This run uses the ASAP7 PDK with modified .lib files. The gates' delay, capacitance and power values were changed, so the results differ from those of the original ASAP7. The other PDK files (.lef, .gds, wire RC) are unchanged.

File: src/rtl/raptor64_operand_sequencer_if.sv
// Bus between the fetch/execute stages and the register-specifier stage.
// master: drives advances, instruction words, operand b and context;
//         receives the three read-port addresses and the LM/SM walk status.
// slave : the operand sequencer itself.
interface raptor64_operand_sequencer_if #(
    parameter int CTXW = 4
);
    logic              advanceI;
    logic              advanceR;
    logic              advanceX;
    logic [63:0]       b;
    logic [CTXW-1:0]   AXC;
    logic [41:0]       insn;
    logic [41:0]       xIR;
    logic [CTXW+4:0]   dRa;
    logic [CTXW+4:0]   dRb;
    logic [CTXW+4:0]   dRc;
    logic              mstall;
    logic              mlast;
    logic [4:0]        moff;

    modport master (
        output advanceI, advanceR, advanceX, b, AXC, insn, xIR,
        input  dRa, dRb, dRc, mstall, mlast, moff
    );

    modport slave (
        input  advanceI, advanceR, advanceX, b, AXC, insn, xIR,
        output dRa, dRb, dRc, mstall, mlast, moff
    );
endinterface

File: src/rtl/raptor64_operand_sequencer.sv
// Register-specifier stage: forms read-port addresses {context, register}
// from the fetched instruction, walks LM/SM register masks one register per
// cycle (holding fetch via mstall), and honours the execute-stage EXEC
// override.
// Ports:
//   clk  - clock
//   rst  - asynchronous active-low reset
//   bus  - slave side of raptor64_operand_sequencer_if (advances, insn, xIR,
//          b, AXC in; dRa/dRb/dRc, mstall, mlast, moff out, all registered)
module raptor64_operand_sequencer #(
    parameter int CTXW     = 4,
    parameter int MULTI_EN = 1
) (
    input  logic clk,
    input  logic rst,
    raptor64_operand_sequencer_if.slave bus
);
    localparam int AW = CTXW + 5;

    localparam logic [0:0] IDLE = 1'b0;
    localparam logic [0:0] WALK = 1'b1;

    localparam logic [6:0] OP_R     = 7'd1;
    localparam logic [6:0] OP_RET   = 7'd56;
    localparam logic [6:0] OP_LM    = 7'd61;
    localparam logic [6:0] OP_SM    = 7'd62;
    // SETLO/SETHI use a 5-bit major opcode; insn[36:32] carries the target.
    localparam logic [4:0] OP5_SETLO = 5'b11100;
    localparam logic [4:0] OP5_SETHI = 5'b11101;
    localparam logic [6:0] FN_EXEC   = 7'd10;

    // Index (0..30) of the lowest set bit; 0 when the mask is empty.
    function automatic logic [4:0] lowestIdx(input logic [30:0] m);
        logic [4:0] idx;
        idx = 5'd0;
        for (int i = 30; i >= 0; i--) begin
            if (m[i]) begin
                idx = 5'(i);
            end else begin
                idx = idx;
            end
        end
        return idx;
    endfunction

    logic [0:0]      state_r,  nState_s;
    logic [30:0]     mask_r,   nMask_s;
    logic [CTXW-1:0] ctx_r,    nCtx_s;
    logic [AW-1:0]   dRa_r,    nDra_s;
    logic [AW-1:0]   dRb_r,    nDrb_s;
    logic [AW-1:0]   dRc_r,    nDrc_s;
    logic            mlast_r,  nMlast_s;
    logic [4:0]      moff_r,   nMoff_s;

    logic [6:0]      opcode_s;
    logic            isExec_s;
    logic [30:0]     insnMask_s;
    logic [4:0]      insnIdx_s;
    logic [4:0]      walkIdx_s;
    logic [30:0]     walkRest_s;
    logic            singleBit_s;

    // Next-state / next-output computation with EXEC > WALK > decode > clear.
    always_comb begin
        opcode_s    = bus.insn[41:35];
        isExec_s    = bus.advanceX && (bus.xIR[41:35] == OP_R) && (bus.xIR[6:0] == FN_EXEC);
        insnMask_s  = bus.insn[30:0];
        insnIdx_s   = lowestIdx(insnMask_s);
        walkIdx_s   = lowestIdx(mask_r);
        walkRest_s  = mask_r & ~(31'd1 << walkIdx_s);
        singleBit_s = ((insnMask_s & (insnMask_s - 31'd1)) == 31'd0);

        nState_s = state_r;
        nMask_s  = mask_r;
        nCtx_s   = ctx_r;
        nDra_s   = dRa_r;
        nDrb_s   = dRb_r;
        nDrc_s   = dRc_r;
        nMlast_s = mlast_r;
        nMoff_s  = moff_r;

        if (isExec_s) begin
            nDra_s   = {bus.AXC, bus.b[34:30]};
            nDrb_s   = {bus.AXC, bus.b[29:25]};
            nDrc_s   = {bus.AXC, bus.b[24:20]};
            nState_s = IDLE;
            nMask_s  = 31'd0;
            nMlast_s = 1'b0;
            nMoff_s  = 5'd0;
        end else if (state_r == WALK) begin
            if (bus.advanceR) begin
                nDrb_s  = {ctx_r, walkIdx_s + 5'd1};
                nMask_s = walkRest_s;
                nMoff_s = (moff_r == 5'd31) ? 5'd31 : moff_r + 5'd1;
                if (walkRest_s == 31'd0) begin
                    nMlast_s = 1'b1;
                    nState_s = IDLE;
                end else begin
                    nMlast_s = 1'b0;
                end
            end else begin
                nState_s = state_r;
            end
        end else if (bus.advanceI) begin
            nDra_s   = {bus.AXC, bus.insn[34:30]};
            nDrb_s   = {bus.AXC, bus.insn[29:25]};
            nDrc_s   = {bus.AXC, bus.insn[24:20]};
            nMlast_s = 1'b0;
            nMoff_s  = 5'd0;
            case (opcode_s)
                OP_RET: begin
                    nDra_s = {bus.AXC, 5'd30};
                    nDrb_s = {bus.AXC, 5'd31};
                end
                OP_LM, OP_SM: begin
                    nDra_s   = {bus.AXC, 1'b1, bus.insn[34:31]};
                    nMlast_s = 1'b1;
                    if (insnMask_s == 31'd0) begin
                        nDrb_s = {bus.AXC, 5'd0};
                    end else if (singleBit_s || (MULTI_EN == 0)) begin
                        nDrb_s = {bus.AXC, insnIdx_s + 5'd1};
                    end else begin
                        // More than one register: issue the first now, walk the rest.
                        nDrb_s   = {bus.AXC, insnIdx_s + 5'd1};
                        nMask_s  = insnMask_s & ~(31'd1 << insnIdx_s);
                        nCtx_s   = bus.AXC;
                        nMlast_s = 1'b0;
                        nState_s = WALK;
                    end
                end
                default: begin
                    if ((opcode_s[6:2] == OP5_SETLO) || (opcode_s[6:2] == OP5_SETHI)) begin
                        nDra_s = {bus.AXC, bus.insn[36:32]};
                    end else begin
                        nDra_s = {bus.AXC, bus.insn[34:30]};
                    end
                end
            endcase
        end else if (bus.advanceR) begin
            nDra_s   = {AW{1'b0}};
            nDrb_s   = {AW{1'b0}};
            nDrc_s   = {AW{1'b0}};
            nMlast_s = 1'b0;
        end else begin
            nState_s = state_r;
        end
    end

    // State and output registers; asynchronous reset clears everything.
    always_ff @(posedge clk or negedge rst) begin
        if (!rst) begin
            state_r <= IDLE;
            mask_r  <= 31'd0;
            ctx_r   <= {CTXW{1'b0}};
            dRa_r   <= {AW{1'b0}};
            dRb_r   <= {AW{1'b0}};
            dRc_r   <= {AW{1'b0}};
            mlast_r <= 1'b0;
            moff_r  <= 5'd0;
        end else begin
            state_r <= nState_s;
            mask_r  <= nMask_s;
            ctx_r   <= nCtx_s;
            dRa_r   <= nDra_s;
            dRb_r   <= nDrb_s;
            dRc_r   <= nDrc_s;
            mlast_r <= nMlast_s;
            moff_r  <= nMoff_s;
        end
    end

    assign bus.dRa    = dRa_r;
    assign bus.dRb    = dRb_r;
    assign bus.dRc    = dRc_r;
    assign bus.mstall = (state_r == WALK);
    assign bus.mlast  = mlast_r;
    assign bus.moff   = moff_r;
endmodule

File: src/flat_wrapper.sv
// flat-port wrapper written by rule: the top's interface ports become plain ports
module raptor64_operand_sequencer_flat 
#(
    parameter int CTXW     = 4,
    parameter int MULTI_EN = 1
)
  (clk, rst, bus_advanceI, bus_advanceR, bus_advanceX, bus_b, bus_AXC, bus_insn, bus_xIR, bus_dRa, bus_dRb, bus_dRc, bus_mstall, bus_mlast, bus_moff);
  raptor64_operand_sequencer_if #(.CTXW(CTXW)) bus_i ();
  input  logic clk;
  input  logic rst;
  input wire logic [$bits(bus_i.advanceI)-1:0] bus_advanceI;
  input wire logic [$bits(bus_i.advanceR)-1:0] bus_advanceR;
  input wire logic [$bits(bus_i.advanceX)-1:0] bus_advanceX;
  input wire logic [$bits(bus_i.b)-1:0] bus_b;
  input wire logic [$bits(bus_i.AXC)-1:0] bus_AXC;
  input wire logic [$bits(bus_i.insn)-1:0] bus_insn;
  input wire logic [$bits(bus_i.xIR)-1:0] bus_xIR;
  output wire logic [$bits(bus_i.dRa)-1:0] bus_dRa;
  output wire logic [$bits(bus_i.dRb)-1:0] bus_dRb;
  output wire logic [$bits(bus_i.dRc)-1:0] bus_dRc;
  output wire logic [$bits(bus_i.mstall)-1:0] bus_mstall;
  output wire logic [$bits(bus_i.mlast)-1:0] bus_mlast;
  output wire logic [$bits(bus_i.moff)-1:0] bus_moff;
  assign bus_i.advanceI = bus_advanceI;
  assign bus_i.advanceR = bus_advanceR;
  assign bus_i.advanceX = bus_advanceX;
  assign bus_i.b = bus_b;
  assign bus_i.AXC = bus_AXC;
  assign bus_i.insn = bus_insn;
  assign bus_i.xIR = bus_xIR;
  assign bus_dRa = bus_i.dRa;
  assign bus_dRb = bus_i.dRb;
  assign bus_dRc = bus_i.dRc;
  assign bus_mstall = bus_i.mstall;
  assign bus_mlast = bus_i.mlast;
  assign bus_moff = bus_i.moff;
  raptor64_operand_sequencer #(.CTXW(CTXW), .MULTI_EN(MULTI_EN)) u_core (.clk(clk), .rst(rst), .bus(bus_i));
endmodule
File: config.mk
export PLATFORM = asap7
export DESIGN_NAME = raptor64_operand_sequencer_flat
export DESIGN_NICKNAME = d
export VERILOG_FILES = /design/src/rtl/raptor64_operand_sequencer_if.sv /design/src/rtl/raptor64_operand_sequencer.sv /design/src/flat_wrapper.sv
export SDC_FILE = /design/constraint.sdc
export NUM_CORES = 1
export LEC_CHECK = 0
export ABC_AREA = 1
export BUFFER_PORTS_ARGS = -buffer_cell BUFx4_ASAP7_75t_R
export CAP_MARGIN = 20
export CORE_AREA = 2.5 2.5 19.1 12.7
export CORNER = TC
export CTS_BUF_LIST = BUFx4_ASAP7_75t_R
export DETAILED_ROUTE_END_ITERATION = 8
export DIE_AREA = 0 0 21.6 15.2
export PLACE_DENSITY = 0.9
export SLEW_MARGIN = 15
export SYNTH_ARGS = -nofsm -noshare
export SYNTH_HDL_FRONTEND = slang
export SYNTH_SLANG_ARGS = --single-unit
export TC_NLDM_LIB_FILES = /design/modified/asap7sc7p5t_AO_RVT_TT_nldm_211120.lib /design/modified/asap7sc7p5t_INVBUF_RVT_TT_nldm_220122.lib /design/modified/asap7sc7p5t_OA_RVT_TT_nldm_211120.lib /design/modified/asap7sc7p5t_SIMPLE_RVT_TT_nldm_211120.lib /design/modified/asap7sc7p5t_SEQ_RVT_TT_nldm_220123.lib
File: constraint.sdc
# times in ps, capacitances in fF
create_clock -name clk -period 471 [get_ports clk]
set_input_delay 0 -clock clk [delete_from_list [all_inputs] [get_ports clk]]
set_output_delay 0 -clock clk [all_outputs]
set_load 0.5 [all_outputs]
File: asap7_excerpts/config.mk
# Excerpt of asap7/config.mk
# The design's config.mk overrides what is set with ?=.
export DONT_USE_CELLS          = *x1p*_ASAP7* *xp*_ASAP7*
export DONT_USE_CELLS          += SDF* ICG*
export MIN_ROUTING_LAYER       ?= M2
export MIN_CLK_ROUTING_LAYER   ?= M4
export MAX_ROUTING_LAYER       ?= M7
File: asap7_excerpts/tech.lef
# Excerpt of asap7/lef/asap7_tech_1x_201209.lef
LAYER M2
  TYPE ROUTING ;
  DIRECTION HORIZONTAL ;
  WIDTH 0.018 ;
  PITCH 0.045 0.036 ;
END M2
LAYER M3
  TYPE ROUTING ;
  DIRECTION VERTICAL ;
  PITCH 0.036 ;
  WIDTH 0.018 ;
END M3
LAYER M4
  TYPE ROUTING ;
  DIRECTION HORIZONTAL ;
  PITCH 0.048 ;
  WIDTH 0.024 ;
END M4
LAYER M5
  TYPE ROUTING ;
  DIRECTION VERTICAL ;
  PITCH 0.048 ;
  WIDTH 0.024 ;
END M5
LAYER M6
  TYPE ROUTING ;
  DIRECTION HORIZONTAL ;
  PITCH 0.064 ;
  WIDTH 0.032 ;
END M6
LAYER M7
  TYPE ROUTING ;
  DIRECTION VERTICAL ;
  PITCH 0.064 ;
  WIDTH 0.032 ;
  TYPE ROUTING ;
  DIRECTION VERTICAL ;
END M7
# Excerpt of asap7/lef/asap7sc7p5t_28_R_1x_220121a.lef
SITE asap7sc7p5t
  CLASS CORE ;
  SIZE 0.054 BY 0.270 ;
END asap7sc7p5t
File: asap7_excerpts/setRC.tcl
# Excerpt of asap7/setRC.tcl
# Resistance in kohm and capacitance in fF, per um of wire. Final timing uses extracted values instead.
set_layer_rc -layer M2 -resistance 4.62311E-02 -capacitance 1.84542E-01
set_layer_rc -layer M3 -resistance 3.63251E-02 -capacitance 1.53955E-01
set_layer_rc -layer M4 -resistance 2.03083E-02 -capacitance 1.89434E-01
set_layer_rc -layer M5 -resistance 1.93005E-02 -capacitance 1.71593E-01
set_layer_rc -layer M6 -resistance 1.18619E-02 -capacitance 1.76146E-01
set_layer_rc -layer M7 -resistance 1.25311E-02 -capacitance 1.47030E-01
set_wire_rc -signal -resistance 3.23151E-02 -capacitance 1.73323E-01
set_wire_rc -clock -resistance 5.13971E-02 -capacitance 1.44549E-01
File: asap7_excerpts/modified/cells.lib
/* modified .lib (not the original values) */
/* An excerpt, not the whole library; the values are the modified ones that the flow read. It holds,
   for a selection of cell families, the type with the most instances after synthesis of the first
   run. Some cells of the worst setup path after synthesis of the first run are included. Delay
   tables are given for some arcs of that path, cut to the rows and columns near its slews and
   loads. Where several tables fit an arc's edges, the slowest sets its delay; tables that set no
   delay on this path are left out. Further tables are examples, with their first few index points
   only. Units and nominal conditions, the same in each file, are given once. Everything else is
   left out. */
/* /design/modified/asap7sc7p5t_AO_RVT_TT_nldm_211120.lib (modified) */
library (asap7sc7p5t_AO_RVT_TT_nldm_211120) {
  delay_model : table_lookup;
  capacitive_load_unit (1,ff);
  leakage_power_unit : "1pW";
  time_unit : "1ps";
  voltage_unit : "1V";
  nom_voltage : 0.7;
  lu_table_template (delay_template_7x7_x1) {
    variable_1 : input_net_transition;
    variable_2 : total_output_net_capacitance;
  }
  power_lut_template (power_template_7x7_x1) {
    variable_1 : input_transition_time;
    variable_2 : total_output_net_capacitance;
  }
  cell (AO21x1_ASAP7_75t_R) {
    area : 0.08748;
    leakage_power () {
      value : 281.493;
    }
    pin (Y) {
      direction : output;
      function : "(A1 * A2) + (B)";
      internal_power () {
        related_pin : "B";
        when : "(!A1 * !A2)";
        rise_power (power_template_7x7_x1) {
          index_1 ("5, 10, 20");
          index_2 ("0.72, 1.44, 2.88");
          values ( \
            "0.152619, 0.15874, 0.163752", \
            "0.146337, 0.152113, 0.157309", \
            "0.140182, 0.14505, 0.151607" \
          );
        }
      }
    }
    pin (A1) {
      direction : input;
      capacitance : 0.372537;
    }
    pin (A2) {
      direction : input;
      capacitance : 0.381913;
    }
    pin (B) {
      direction : input;
      capacitance : 0.382394;
    }
  }
  cell (AOI21x1_ASAP7_75t_R) {
    area : 0.11664;
    pin (Y) {
      direction : output;
      function : "(!A1 * !B) + (!A2 * !B)";
      timing () {
        related_pin : "B";
        timing_sense : negative_unate;
        timing_type : combinational;
        when : "(A1 * !A2)";
        cell_rise (delay_template_7x7_x1) {
          index_1 ("20, 40");
          index_2 ("2.88, 5.76");
          values ( \
            "22.3907, 33.0797", \
            "28.5826, 39.4302" \
          );
        }
      }
    }
    pin (A1) {
      direction : input;
      capacitance : 0.745388;
    }
    pin (A2) {
      direction : input;
      capacitance : 0.645404;
    }
    pin (B) {
      direction : input;
      capacitance : 0.760028;
    }
  }
}
/* /design/modified/asap7sc7p5t_INVBUF_RVT_TT_nldm_220122.lib (modified) */
library (asap7sc7p5t_INVBUF_RVT_TT_nldm_211120) {
  lu_table_template (delay_template_7x7_x1) {
    variable_1 : input_net_transition;
    variable_2 : total_output_net_capacitance;
  }
  cell (BUFx2_ASAP7_75t_R) {
    area : 0.0729;
    leakage_power () {
      value : 266.031;
    }
    pin (Y) {
      direction : output;
      function : "A";
      timing () {
        related_pin : "A";
        timing_sense : positive_unate;
        timing_type : combinational;
        cell_rise (delay_template_7x7_x1) {
          index_1 ("5, 10");
          index_2 ("1.44, 2.88, 5.76");
          values ( \
            "12.8543, 15.371, 19.9061", \
            "14.2036, 16.6675, 21.2857" \
          );
        }
      }
    }
    pin (A) {
      direction : input;
      capacitance : 0.486194;
    }
  }
  cell (INVx1_ASAP7_75t_R) {
    area : 0.04374;
    leakage_power () {
      value : 127.385;
    }
    pin (Y) {
      direction : output;
      function : "!A";
      timing () {
        related_pin : "A";
        timing_sense : negative_unate;
        timing_type : combinational;
        cell_fall (delay_template_7x7_x1) {
          index_1 ("5, 10, 20, 40");
          index_2 ("1.44, 2.88");
          values ( \
            "6.54905, 10.2009", \
            "7.92449, 11.5727", \
            "10.432, 14.3533", \
            "13.9016, 19.1749" \
          );
        }
      }
    }
    pin (A) {
      direction : input;
      capacitance : 0.52074;
    }
  }
}
/* /design/modified/asap7sc7p5t_OA_RVT_TT_nldm_211120.lib (modified) */
library (asap7sc7p5t_OA_RVT_TT_nldm_211120) {
  lu_table_template (delay_template_7x7_x1) {
    variable_1 : input_net_transition;
    variable_2 : total_output_net_capacitance;
  }
  power_lut_template (power_template_7x7_x1) {
    variable_1 : input_transition_time;
    variable_2 : total_output_net_capacitance;
  }
  cell (OA31x2_ASAP7_75t_R) {
    area : 0.2187;
    pin (Y) {
      direction : output;
      function : "(A1 * B1) + (A2 * B1) + (A3 * B1)";
      timing () {
        related_pin : "A3";
        timing_sense : positive_unate;
        timing_type : combinational;
        cell_fall (delay_template_7x7_x1) {
          index_1 ("5, 10, 20");
          index_2 ("1.44, 2.88, 5.76");
          values ( \
            "14.6977, 16.8904, 20.4878", \
            "15.4537, 17.6536, 21.2605", \
            "17.2178, 19.4074, 23.0165" \
          );
        }
      }
    }
    pin (A1) {
      direction : input;
      capacitance : 0.75831;
    }
    pin (A2) {
      direction : input;
      capacitance : 0.762233;
    }
    pin (A3) {
      direction : input;
      capacitance : 0.91473;
    }
    pin (B1) {
      direction : input;
      capacitance : 0.431548;
    }
  }
  cell (OAI21x1_ASAP7_75t_R) {
    area : 0.11664;
    leakage_power () {
      value : 253.554;
    }
    pin (Y) {
      direction : output;
      function : "(!A1 * !A2) + (!B)";
      internal_power () {
        related_pin : "B";
        when : "(!A1 * A2)";
        rise_power (power_template_7x7_x1) {
          index_1 ("5, 10, 20");
          index_2 ("0.72, 1.44, 2.88");
          values ( \
            "0.43522, 0.439895, 0.447406", \
            "0.422543, 0.431009, 0.434086", \
            "0.417034, 0.419508, 0.429268" \
          );
        }
      }
    }
    pin (A1) {
      direction : input;
      capacitance : 0.956664;
    }
    pin (A2) {
      direction : input;
      capacitance : 0.819147;
    }
    pin (B) {
      direction : input;
      capacitance : 1.07559;
    }
  }
}
/* /design/modified/asap7sc7p5t_SIMPLE_RVT_TT_nldm_211120.lib (modified) */
library (asap7sc7p5t_SIMPLE_RVT_TT_nldm_211120) {
  lu_table_template (delay_template_7x7_x1) {
    variable_1 : input_net_transition;
    variable_2 : total_output_net_capacitance;
  }
  cell (AND2x2_ASAP7_75t_R) {
    area : 0.08748;
    leakage_power () {
      value : 230.67;
    }
    pin (Y) {
      direction : output;
      function : "(A * B)";
      timing () {
        related_pin : "B";
        timing_sense : positive_unate;
        timing_type : combinational;
        cell_rise (delay_template_7x7_x1) {
          index_1 ("5, 10");
          index_2 ("1.44, 2.88");
          values ( \
            "14.5405, 17.2498", \
            "15.7815, 18.4855" \
          );
        }
      }
    }
    pin (A) {
      direction : input;
      capacitance : 0.323828;
    }
    pin (B) {
      direction : input;
      capacitance : 0.352636;
    }
  }
  cell (NAND2x1_ASAP7_75t_R) {
    area : 0.08748;
    leakage_power () {
      value : 216.228;
    }
    pin (Y) {
      direction : output;
      function : "(!A) + (!B)";
      timing () {
        related_pin : "B";
        timing_sense : negative_unate;
        timing_type : combinational;
        cell_fall (delay_template_7x7_x1) {
          index_1 ("5, 10");
          index_2 ("0.72, 1.44");
          values ( \
            "6.97886, 9.26595", \
            "8.71379, 10.9937" \
          );
        }
      }
    }
    pin (A) {
      direction : input;
      capacitance : 0.990183;
    }
    pin (B) {
      direction : input;
      capacitance : 0.990331;
    }
  }
  cell (NOR2x1_ASAP7_75t_R) {
    area : 0.08748;
    leakage_power () {
      value : 128.839;
    }
    pin (Y) {
      direction : output;
      function : "(!A * !B)";
      timing () {
        related_pin : "B";
        timing_sense : negative_unate;
        timing_type : combinational;
        cell_rise (delay_template_7x7_x1) {
          index_1 ("5, 10");
          index_2 ("0.72, 1.44");
          values ( \
            "9.04192, 12.2792", \
            "10.6848, 14.0023" \
          );
        }
      }
    }
    pin (A) {
      direction : input;
      capacitance : 0.941278;
    }
    pin (B) {
      direction : input;
      capacitance : 0.956149;
    }
  }
  cell (OR3x1_ASAP7_75t_R) {
    area : 0.08748;
    leakage_power () {
      value : 121.507;
    }
    pin (Y) {
      direction : output;
      function : "(A) + (B) + (C)";
      timing () {
        related_pin : "B";
        timing_sense : positive_unate;
        timing_type : combinational;
        cell_fall (delay_template_7x7_x1) {
          index_1 ("10, 20, 40");
          index_2 ("0.72, 1.44");
          values ( \
            "26.285, 29.5837", \
            "28.4888, 31.7889", \
            "32.6107, 35.951" \
          );
        }
      }
    }
    pin (A) {
      direction : input;
      capacitance : 0.508698;
    }
    pin (B) {
      direction : input;
      capacitance : 0.475633;
    }
    pin (C) {
      direction : input;
      capacitance : 0.475879;
    }
  }
  cell (TIEHIx1_ASAP7_75t_R) {
    area : 0.04374;
    leakage_power () {
      value : 1.49938;
    }
    pin (H) {
      direction : output;
      function : "1";
    }
  }
  cell (XOR2x2_ASAP7_75t_R) {
    area : 0.16038;
    leakage_power () {
      value : 294.333;
    }
    pin (Y) {
      direction : output;
      function : "(A * !B) + (!A * B)";
      timing () {
        related_pin : "A";
        timing_sense : positive_unate;
        timing_type : combinational;
        when : "!B";
        cell_rise (delay_template_7x7_x1) {
          index_1 ("5, 10, 20");
          index_2 ("1.44, 2.88, 5.76");
          values ( \
            "21.9495, 25.672, 32.0518", \
            "23.0989, 26.8189, 33.1986", \
            "25.2302, 28.9328, 35.2903" \
          );
        }
      }
    }
    pin (A) {
      direction : input;
      capacitance : 0.755086;
    }
    pin (B) {
      direction : input;
      capacitance : 0.797065;
    }
  }
}
/* /design/modified/asap7sc7p5t_SEQ_RVT_TT_nldm_220123.lib (modified) */
library (asap7sc7p5t_SEQ_RVT_TT_nldm_220123) {
  lu_table_template (delay_template_7x7) {
    variable_1 : input_net_transition;
    variable_2 : total_output_net_capacitance;
  }
  power_lut_template (passive_power_template_7x1) {
    variable_1 : input_transition_time;
  }
  cell (DFFASRHQNx1_ASAP7_75t_R) {
    area : 0.37908;
    leakage_power () {
      value : 458.802;
    }
    pin (QN) {
      direction : output;
      function : "IQN";
      timing () {
        related_pin : "CLK";
        timing_sense : non_unate;
        timing_type : rising_edge;
        cell_rise (delay_template_7x7) {
          index_1 ("5, 10");
          index_2 ("0.72, 1.44, 2.88");
          values ( \
            "46.1574, 50.8253, 58.5014", \
            "47.7096, 52.376, 60.0574" \
          );
        }
      }
    }
    pin (CLK) {
      direction : input;
      capacitance : 0.421238;
      internal_power () {
        when : "(!D * !RESETN * !SETN * !QN)";
        rise_power (passive_power_template_7x1) {
          index_1 ("5, 10");
          values ( \
            "0.424552, 0.419932" \
          );
        }
      }
    }
    pin (D) {
      direction : input;
      capacitance : 0.511128;
    }
    pin (RESETN) {
      direction : input;
      capacitance : 0.673209;
    }
    pin (SETN) {
      direction : input;
      capacitance : 0.9823;
    }
    ff (IQN,IQNN) {
      clear : "!SETN";
      clocked_on : "CLK";
      next_state : "!D";
      preset : "!RESETN";
    }
  }
}
Results with the modified .lib:
# Use of the excerpt's cells after synthesis of the first run
[synth_cells_by_type]
columns = ["cell", "count", "area_um2"]
rows = [
  ["INVx1", 183, 8.004],
  ["AO21x1", 94, 8.223],
  ["OAI21x1", 84, 9.798],
  ["NOR2x1", 65, 5.686],
  ["DFFASRHQNx1", 64, 24.261],
  ["AND2x2", 49, 4.287],
  ["BUFx2", 48, 3.499],
  ["NAND2x1", 40, 3.499],
  ["AOI21x1", 25, 2.916],
  ["OR3x1", 18, 1.575],
  ["OA31x2", 1, 0.219],
  ["XOR2x2", 1, 0.160],
  ["TIEHIx1", 1, 0.044],
  ["other types (25)", 170, 18.764],
  ["total", 843, 90.935],
]

# Worst setup path after synthesis of the first run, arc by arc
# OpenSTA, ideal clock, no wires.
[synth_path_start]
path_kind = "reg-to-reg"
launch_clk_at_ps = 0.0
[synth_arcs]
columns = ["cell", "arc", "edges", "input_slew_ps", "fanout", "load_fF", "cell_delay_ps"]
rows = [
  ["DFFASRHQNx1", "CLK -> QN", "rise -> rise", 0.0, 4, 2.75, 56.3],
  ["INVx1", "A -> Y", "rise -> fall", 34.4, 2, 1.55, 13.3],
  ["OR3x1", "B -> Y", "fall -> fall", 14.6, 1, 0.37, 25.7],
  ["AO21x1", "A1 -> Y", "fall -> fall", 9.1, 1, 0.52, 19.1],
  ["INVx1", "A -> Y", "fall -> rise", 8.2, 1, 0.51, 5.6],
  ["OR3x1", "A -> Y", "rise -> rise", 6.0, 1, 0.35, 11.1],
  ["AND2x2", "B -> Y", "rise -> rise", 6.4, 1, 0.47, 13.1],
  ["OA21x2", "A1 -> Y", "rise -> rise", 5.8, 1, 0.82, 12.2],
  ["OAI21x1", "A2 -> Y", "rise -> fall", 6.0, 1, 0.64, 4.9],
  ["AOI21x1", "A2 -> Y", "fall -> rise", 6.7, 1, 0.47, 9.2],
  ["OA21x2", "A1 -> Y", "rise -> rise", 11.1, 2, 1.27, 13.9],
  ["OAI21x1", "A2 -> Y", "rise -> fall", 7.2, 10, 4.20, 11.5],
  ["AOI21x1", "B -> Y", "fall -> rise", 23.3, 5, 3.13, 24.3],
  ["AND3x1", "A -> Y", "rise -> rise", 33.9, 1, 0.52, 21.3],
  ["INVx1", "A -> Y", "rise -> fall", 8.8, 2, 1.64, 8.1],
  ["OAI21x1", "A2 -> Y", "fall -> rise", 10.3, 2, 2.06, 10.6],
  ["OAI21x1", "B -> Y", "rise -> fall", 19.0, 1, 0.95, 8.0],
  ["NOR2x1", "B -> Y", "fall -> rise", 9.8, 1, 0.35, 8.9],
  ["AND2x2", "B -> Y", "rise -> rise", 9.6, 2, 1.34, 15.5],
  ["NAND2x1", "B -> Y", "rise -> fall", 8.6, 1, 0.91, 8.8],
  ["OA31x2", "A3 -> Y", "fall -> fall", 10.3, 1, 0.82, 14.6],
  ["OAI21x1", "A2 -> Y", "fall -> rise", 7.0, 1, 0.51, 6.2],
]
[synth_path_end]
t_arrival_ps = 322.2
required_time_ps = 451.8
setup_slack_ps = 129.6

Results with the modified .lib:
==> results of run 1 <==
-- path summary, 6_finish.rpt --
kind | start | to | slack (ps) | cells after the start
worst max-delay path | u_core.mask_r[28]$_DFFE_PN0P_ | u_core.bus.mlast$_DFFE_PN0P_ | 90 | 23
min in group asynchronous | rst | u_core.mask_r[21]$_DFFE_PN0P_ | 13 | 3
worst min-delay path | bus_b[32] | u_core.bus.dRa[2]$_DFFE_PN0P_ | 0.9 | 5
worst max register to register | u_core.mask_r[28]$_DFFE_PN0P_ | u_core.bus.mlast$_DFFE_PN0P_ | 90 | 23
worst min register to register | u_core.bus.dRb[2]$_DFFE_PN0P_ | u_core.bus.dRb[2]$_DFFE_PN0P_ | 48 | 1
max in group asynchronous | rst | u_core.mask_r[27]$_DFFE_PN0P_ | 405 | 3
-- power breakdown --
part	switching, W	leakage [nW]	internal, W
sequential	0.0000573	17.3	0.000376
combinational	0.000406	133	0.000599
clock	0.0000666	4.13	0.0000622
-- per-stage QoR --
step                hold WS (ps)  std cells  power, W
finish                    0.9055       1089  0.001568
global route              0.2363       1089  0.001616
CTS                     0.008632       1088  0.001557
detailed placement         19.95       1026  0.001406
global placement           19.70       1026  0.001392
floorplan                 -19.05        906  0.001347
-- layout make-up --
class                   instances  share of cell area [%]
flip-flops and latches         64                   22.69
clock buffers                   9                  0.8590
inverters                     186                   7.704
multi-input cells             523                   49.13
repair buffers                162                   14.15
clock inverters                 7                  0.8317
well taps                      74                   2.018
tie cells                      64                   2.618
-- what timing repair did --
action / CTS / global route
hold endpoints to repair: 91 / 1
hold buffers: 46 / 1
setup buffers: 0 / 0
setup endpoints to repair: 0 / 0
-- worst min-delay path: cells and delay by family --
kind | cells | cell delay (ps)
buf+inv | 3 | 35
compound gates | 2 | 26
-- registers in the layout (all words and copies together) (netlist names) --
name,count
u_core.bus.dRc,9
u_core.mask_r,30
u_core.ctx_r,4
u_core.bus.mstall,1
u_core.bus.dRb,9
u_core.bus.moff,5
u_core.bus.dRa,5
u_core.bus.mlast,1
-- cells by family after synthesis --
group,Yosys count,share of synthesized area [%]
AOI/OAI and AO/OA,265,31.55
and+or+nand+nor,257,26.04
buffers and inverters,255,15.50
DFF,64,26.68
xor gates and xnor gates,1,0.1764
other,1,0.04810
-- per-layer routing --
| layer | wire, µm | track usage, % | share of wire, % |
|---|---|---|---|
| M7 | 0 | 0 | 0 |
| M6 | 1 | 0 | 0.041 |
| M5 | 111 | 2.403 | 4.6 |
| M4 | 503 | 5.167 | 21 |
| M3 | 972 | 14.39 | 40 |
| M2 | 843 | 21.07 | 35 |
-- layout by cell type, fill, tap and decap left out, types with 4 or more instances in the layout --
cell type	n
INVx1	183
BUFx4	122
AO21x1	94
OAI21x1	84
NOR2x1	65
DFFASRHQNx1	64
TIEHIx1	64
AND2x2	49
AND3x1	47
BUFx2	47
NAND2x1	40
OA21x2	28
AOI21x1	25
OR3x1	18
AND4x1	15
AND5x1	7
OAI22x1	7
OA211x2	5
AO22x1	5
OA22x2	5
AND2x4	4
INVx3	4
AOI211x1	4
==> results.ini, run 1 <==
[synthesis]
yosys-top-cells-area=DFFASRHQNx1, OAI21x1, AO21x1
ys_seq_area_share_pct=26.68
synthFlopType=DFFASRHQNx1
syn_area_per_cell_um2=0.1079
yosysTopAreaCell=DFFASRHQNx1
yosysMostFrequentCell=INVx1
synth_top_area_share_pct=26.68
synth.cell_area_um2=90.94
synth_seq_cells=64
async_reset_ff_share_pct=100.0
synth_cell_type_count=38
yosys_warnings=1
netlist_top_cells_count=INVx1, AO21x1, OAI21x1
syn_inst=843

[global_routing]
grt_max_degree=65
grt-ovfl-total=0
grt_pass1_vias=6917
grt_pass1_wl_mm=3.679
grt.total_usage_pct=8.709

[die]
die_y_um=15.20
coreArea_um2=165.1
ios=191
die-width_um=21.60
start_util_pct=55.09
die_area_um2=328.3
rows=37

[place]
preCtsSetupSlack_ps=92.68
dpl.hpwl_mm=1.934
placement.cell_area_um2=101.7
place.gp.congestion=0.6043
numPortBuffers=113

[route]
drt_iter0_drc=210
viasPerCell=7.318
routed_wl_mm=2.432
remaining_drc_errors=0
drt_pass1_iterations=4
wire_per_inst_um=2.233
ant_nets=0
vias=7969

[clocking]
clock_path_buffers=2
cts_sinks=64
clk_latency_ps=48
ctsRootBufferMaster=BUFx4
cts_resized=0
cts_tree=done
clk_pin_slew_worst_paths_ps=18
numCtsBuffers=9
htree_num_levels=3

[power]
leakage_nw=154.4
p_per_area_nw_per_um2=14660
max-vdd-ir-drop_mv=7.494

[final_layout]
multi_input_comb_area_um2=52.53
fillers=847
utilization_pct=64.78
seqCellArea_um2=24.26
insertedDiodeCount=0
final_area_um2=106.9
drive_gt1_share_pct=27.88
fin_nets=1167
area_delta_synth_final_pct=17.59

[timing]
layout_min_cycle_time_ps=381.3
fin_ws_ps=89.68
tightestPinTransition_ps=220.7
period_share_pct=80.96
rsz0062_at_grt=no
fmax_mhz=2622
finalSetupViolations=0
relSlewSlack_pct=31.02
hold_violations=0
setup-tns-final_ps=0
slew_violations=0
skew_ps=4.009

[worst_setup_path]
critPathCaptureType=flip-flop
path_buf_inv=2
crit_family=compound AO/OA/AOI/OAI gates
start_kind=flip-flop
critPathRequiredTime_ps=501
worst-path-max-fanout=6
worst_path_most_repeated_cell=OAI21x1
cp_cell_sequence=INVx1, OAI21x1, AOI21x1, OAI21x1, AOI21x1, OAI21x1, AOI21x1, OAI21x1, AOI21x1, OAI21x1, AOI21x1, OAI21x1, AOI21x1, OAI21x1, AOI21x1, AND4x1, INVx1, OAI21x1, AND2x2, AND3x1, NAND2x1, OA31x2, OAI21x1
cpPeakStageDelay_ps=60
arrival_ps=412
critical_path.slowest_cell=DFFASRHQNx1
worstSetupPathType=reg -> reg

[status]
outcome=complete, no violations

[worst_hold_path]
hold_path_class=in -> reg

[job]
drv_cap=0

(Power assumes the default switching activity.)
==> inputs of run 2 (changes only) <==
Settings changed: ABC_AREA 1 to 0, CORE_AREA 2.5 2.5 19.1 12.7 to 2.5 2.5 19.9 13.2, DIE_AREA 0 0 21.6 15.2 to 0 0 22.4 15.7, PLACE_DENSITY 0.9 to 0.85.
Clock period 471 ps to 310 ps, I/O delays scaled along.
Results with the modified .lib:
==> results.ini, run 2 <==
[status]
outcome=complete, but fails checks
violations=negative setup slack

[route]
vias=9177  ; +15%
wire_per_inst_um=2.570  ; +15%
drt_iter0_drc=274  ; +30%
wl_m3_mm=1.173  ; +21%
ant_nets=0  ; unchanged
wl_m2_um=914  ; +8.4%
viasPerCell=7.925  ; +8.3%
routed_wl_mm=2.976  ; +22%
wl_m4_um=751  ; +49%
drt_pass1_iterations=4  ; unchanged
remaining_drc_errors=0  ; unchanged

[timing]
relSlewSlack_pct=25.95  ; -5.1 points
period_share_pct=118.5  ; +38 points
rsz0062_at_grt=yes
tightestPinTransition_ps=237.0  ; +16.23 ps
skew_ps=4.153  ; +0.1431 ps
finalSetupViolations=7  ; +7
layout_min_cycle_time_ps=367.3  ; -14.01 ps
fmax_mhz=2722  ; +3.8%
fin_ws_ps=-57.31  ; -147.0 ps
slew_violations=0  ; unchanged
whs_ps=0.9139  ; +0.008382 ps
hold_violations=0  ; unchanged

[synthesis]
synth_seq_cells=64  ; unchanged
yosys-top-cells-area=DFFASRHQNx1, AO21x1, BUFx2
synthFlopType=DFFASRHQNx1
synthAdderAreaFrac_pct=0.4416  ; +0.44 points
syn_inst=762  ; -9.6%
syn_area_per_cell_um2=0.1170  ; +8.4%
yosysTopAreaCell=DFFASRHQNx1
synth-simple-area-share_pct=25.50  ; -0.54 points
synth_cell_type_count=37  ; -2.6%
synth_compound_area_share_pct=34.67  ; +3.1 points
async_reset_ff_share_pct=100.0  ; unchanged
yosysMostFrequentCell=INVx1
synth.cell_area_um2=89.14  ; -2.0%
synth_top_area_share_pct=27.22  ; +0.54 points
yosys_warnings=1  ; unchanged
synth-xor-area-share_pct=0.7197  ; +0.54 points
ys_seq_area_share_pct=27.22  ; +0.54 points
synth_comb_area_leader=compound AO/OA/AOI/OAI gates
netlist_top_cells_count=INVx1, AO21x1, BUFx2

[power]
p_per_area_nw_per_um2=18290  ; +25%
p_seq_share_pct=23.4  ; -4.3 points
power_frac_comb_pct=67.6  ; +3.5 points
p_clk_share_pct=8.9  ; +0.7 points
max-vdd-ir-drop_mv=8.240  ; +9.9%
p_sw_share_pct=31.04  ; -2.8 points
power.internal_w=0.001513  ; +46%
leakage_nw=195.5  ; +27%
p_sw_w=0.0006813  ; +28%

[die]
die_y_um=15.70  ; +3.3%
start_util_pct=50.12  ; -5.0 points
die-width_um=22.40  ; +3.7%
coreArea_um2=177.8  ; +7.7%
die_area_um2=351.7  ; +7.1%
rows=38  ; +2.7%
ios=191  ; unchanged

[clocking]
clk_latency_ps=48  ; about the same
htree_num_levels=3  ; unchanged
clock_path_buffers=2  ; unchanged
numCtsBuffers=9  ; unchanged
cts_sinks=64  ; unchanged
ctsRootBufferMaster=BUFx4
cts_tree=done
clk_pin_slew_worst_paths_ps=19  ; about the same

[worst_setup_path]
cp_cell_sequence=BUFx3, NAND2x1, AO32x1, OR3x1, OA22x2, OR3x1, OA31x2, OR5x1, OR5x1, OR5x1, NAND2x1
critPathRequiredTime_ps=340  ; -161 ps
worst_path_most_repeated_cell=OR5x1
worst-path-max-fanout=5  ; -1
start_kind=flip-flop
critPathCaptureType=flip-flop
cpPeakStageDelay_ps=57  ; -3 ps
path_buf_inv=1  ; -1
arrival_ps=397  ; -14 ps
crit_family=simple AND/OR/NAND/NOR gates
worstSetupPathType=reg -> reg
critical_path.slowest_cell=DFFASRHQNx1

[final_layout]
fillers=804  ; -5.1%
utilization_pct=67.47  ; +2.7 points
final_area_um2=120.0  ; +12%
seqCellArea_um2=24.26  ; unchanged
final_common_cell=BUFx3
top_register=u_core.mask_r
largest_register_ffs=30  ; unchanged
insertedDiodeCount=0  ; unchanged
fin_nets=1234  ; +5.7%
multi_input_comb_area_um2=54.95  ; +4.6%
area_delta_synth_final_pct=34.61
final_cell_mix=BUFx3, BUFx4, INVx1
drive_gt1_share_pct=45.29  ; +17 points

[global_routing]
grt-ovfl-total=0  ; unchanged
grt_pass1_vias=7762  ; +12%
grt.total_usage_pct=9.751  ; +1.0 points
grt_pass1_wl_mm=4.367  ; +19%
grt_max_degree=65  ; unchanged

[job]
drv_cap=0  ; unchanged

[place]
place.gp.congestion=0.6291  ; +4.1%
placement.cell_area_um2=112.6  ; +11%
numPortBuffers=113  ; unchanged
dpl.hpwl_mm=2.392  ; +24%

[worst_hold_path]
hold_path_class=in -> reg

[run 2: cell count changes in the layout (fill, tap and decap cells not counted), sizes merged, moves of 16 or more]
cell / delta
OR2: +19
BUF: +155
OAI21: -65
OR4: +19
OA21: +16
AND2: -23
OA211: +22
NOR2: -37
INV: -88
AND3: -19
OR3: +23
[run 2: final cells by class]
cell class,instances,area share (%)
clock buffers,9,0.7655
inverters,98,3.584
clock inverters,7,0.7533
multi-input cells,523,45.80
repair buffers,317,24.70
well taps,76,1.847
flip-flops and latches,64,20.22
tie cells,64,2.333
[run 2: power by group through the flow]
stage          Sequential [W]  Combinational, W  Clock, W
2_1_floorplan        0.000528          0.000956         0
3_3_place_gp         0.000521           0.00139         0
3_5_place_dp         0.000523           0.00140         0
4_1_cts              0.000513           0.00143  0.000194
5_1_grt              0.000517           0.00152  0.000202
6_report             0.000514           0.00148  0.000196
[run 2: repair_timing]
item	4_1_cts	5_1_grt
setup buffers	5	4
hold buffers	53	3
pin swaps	10	21
endpoints found under the setup margin	10	23
cloned	0	2
hold endpoints to repair	109	3
gates resized for setup	10	11
[run 2: cell families after synthesis]
kind of cell / Yosys count
other: 1
adder cells (fa/ha/maj): 3
flip-flops: 64
XOR/XNOR: 4
AO/OA/AOI/OAI: 272
buffers and inverters: 174
AND/OR/NAND/NOR: 244
[run 2: worst paths after layout]
check | startpoint | end | slack, ps | depth (start not counted)
worst max-delay path | u_core.mask_r[16]$_DFFE_PN0P_ | u_core.bus.mlast$_DFFE_PN0P_ | -57 | 11
worst min-delay path | bus_insn[4] | u_core.mask_r[4]$_DFFE_PN0P_ | 0.9 | 4
worst max register to register | u_core.mask_r[16]$_DFFE_PN0P_ | u_core.bus.mlast$_DFFE_PN0P_ | -57 | 11
worst min register to register | u_core.bus.dRc[6]$_DFFE_PN0P_ | u_core.bus.dRc[6]$_DFFE_PN0P_ | 46 | 1
max in group asynchronous | rst | u_core.mask_r[1]$_DFFE_PN0P_ | 243 | 3
min in group asynchronous | rst | u_core.mask_r[30]$_DFFE_PN0P_ | 1 | 3
[run 2: metrics by stage]
step                cells  TNS (ps)  worst slack [ps]  total power (W)
finish               1158    -130.6            -57.31         0.002195
detailed placement   1076     -1605            -59.58         0.001924
global placement     1076     -1476            -56.34         0.001912
floorplan             825     -1652            -52.48         0.001484
CTS                  1149    -112.5            -56.63         0.002141
global route         1158    -189.4            -59.34         0.002238
[run 2: worst register-to-register path, stage delays in order, from the launching register on]
cell and delay (ps):
DFFASRHQNx1 57, BUFx3 19, NAND2x1 10, AO32x1 31
OR3x1 28, OA22x2 20, OR3x1 33, OA31x2 16
OR5x1 42, OR5x1 44, OR5x1 39, NAND2x1 13
[run 2: layer usage]
layer / up-vias / track usage (%) / share of wire [%]
M1: 3247 / - / -
M2: 4657 / 22.44 / 31
M3: 1145 / 15.95 / 39
M4: 116 / 7.463 / 25
M5: 12 / 2.317 / 4.2
M6: 0 / 0 / 0.30
M7: - / 0 / 0
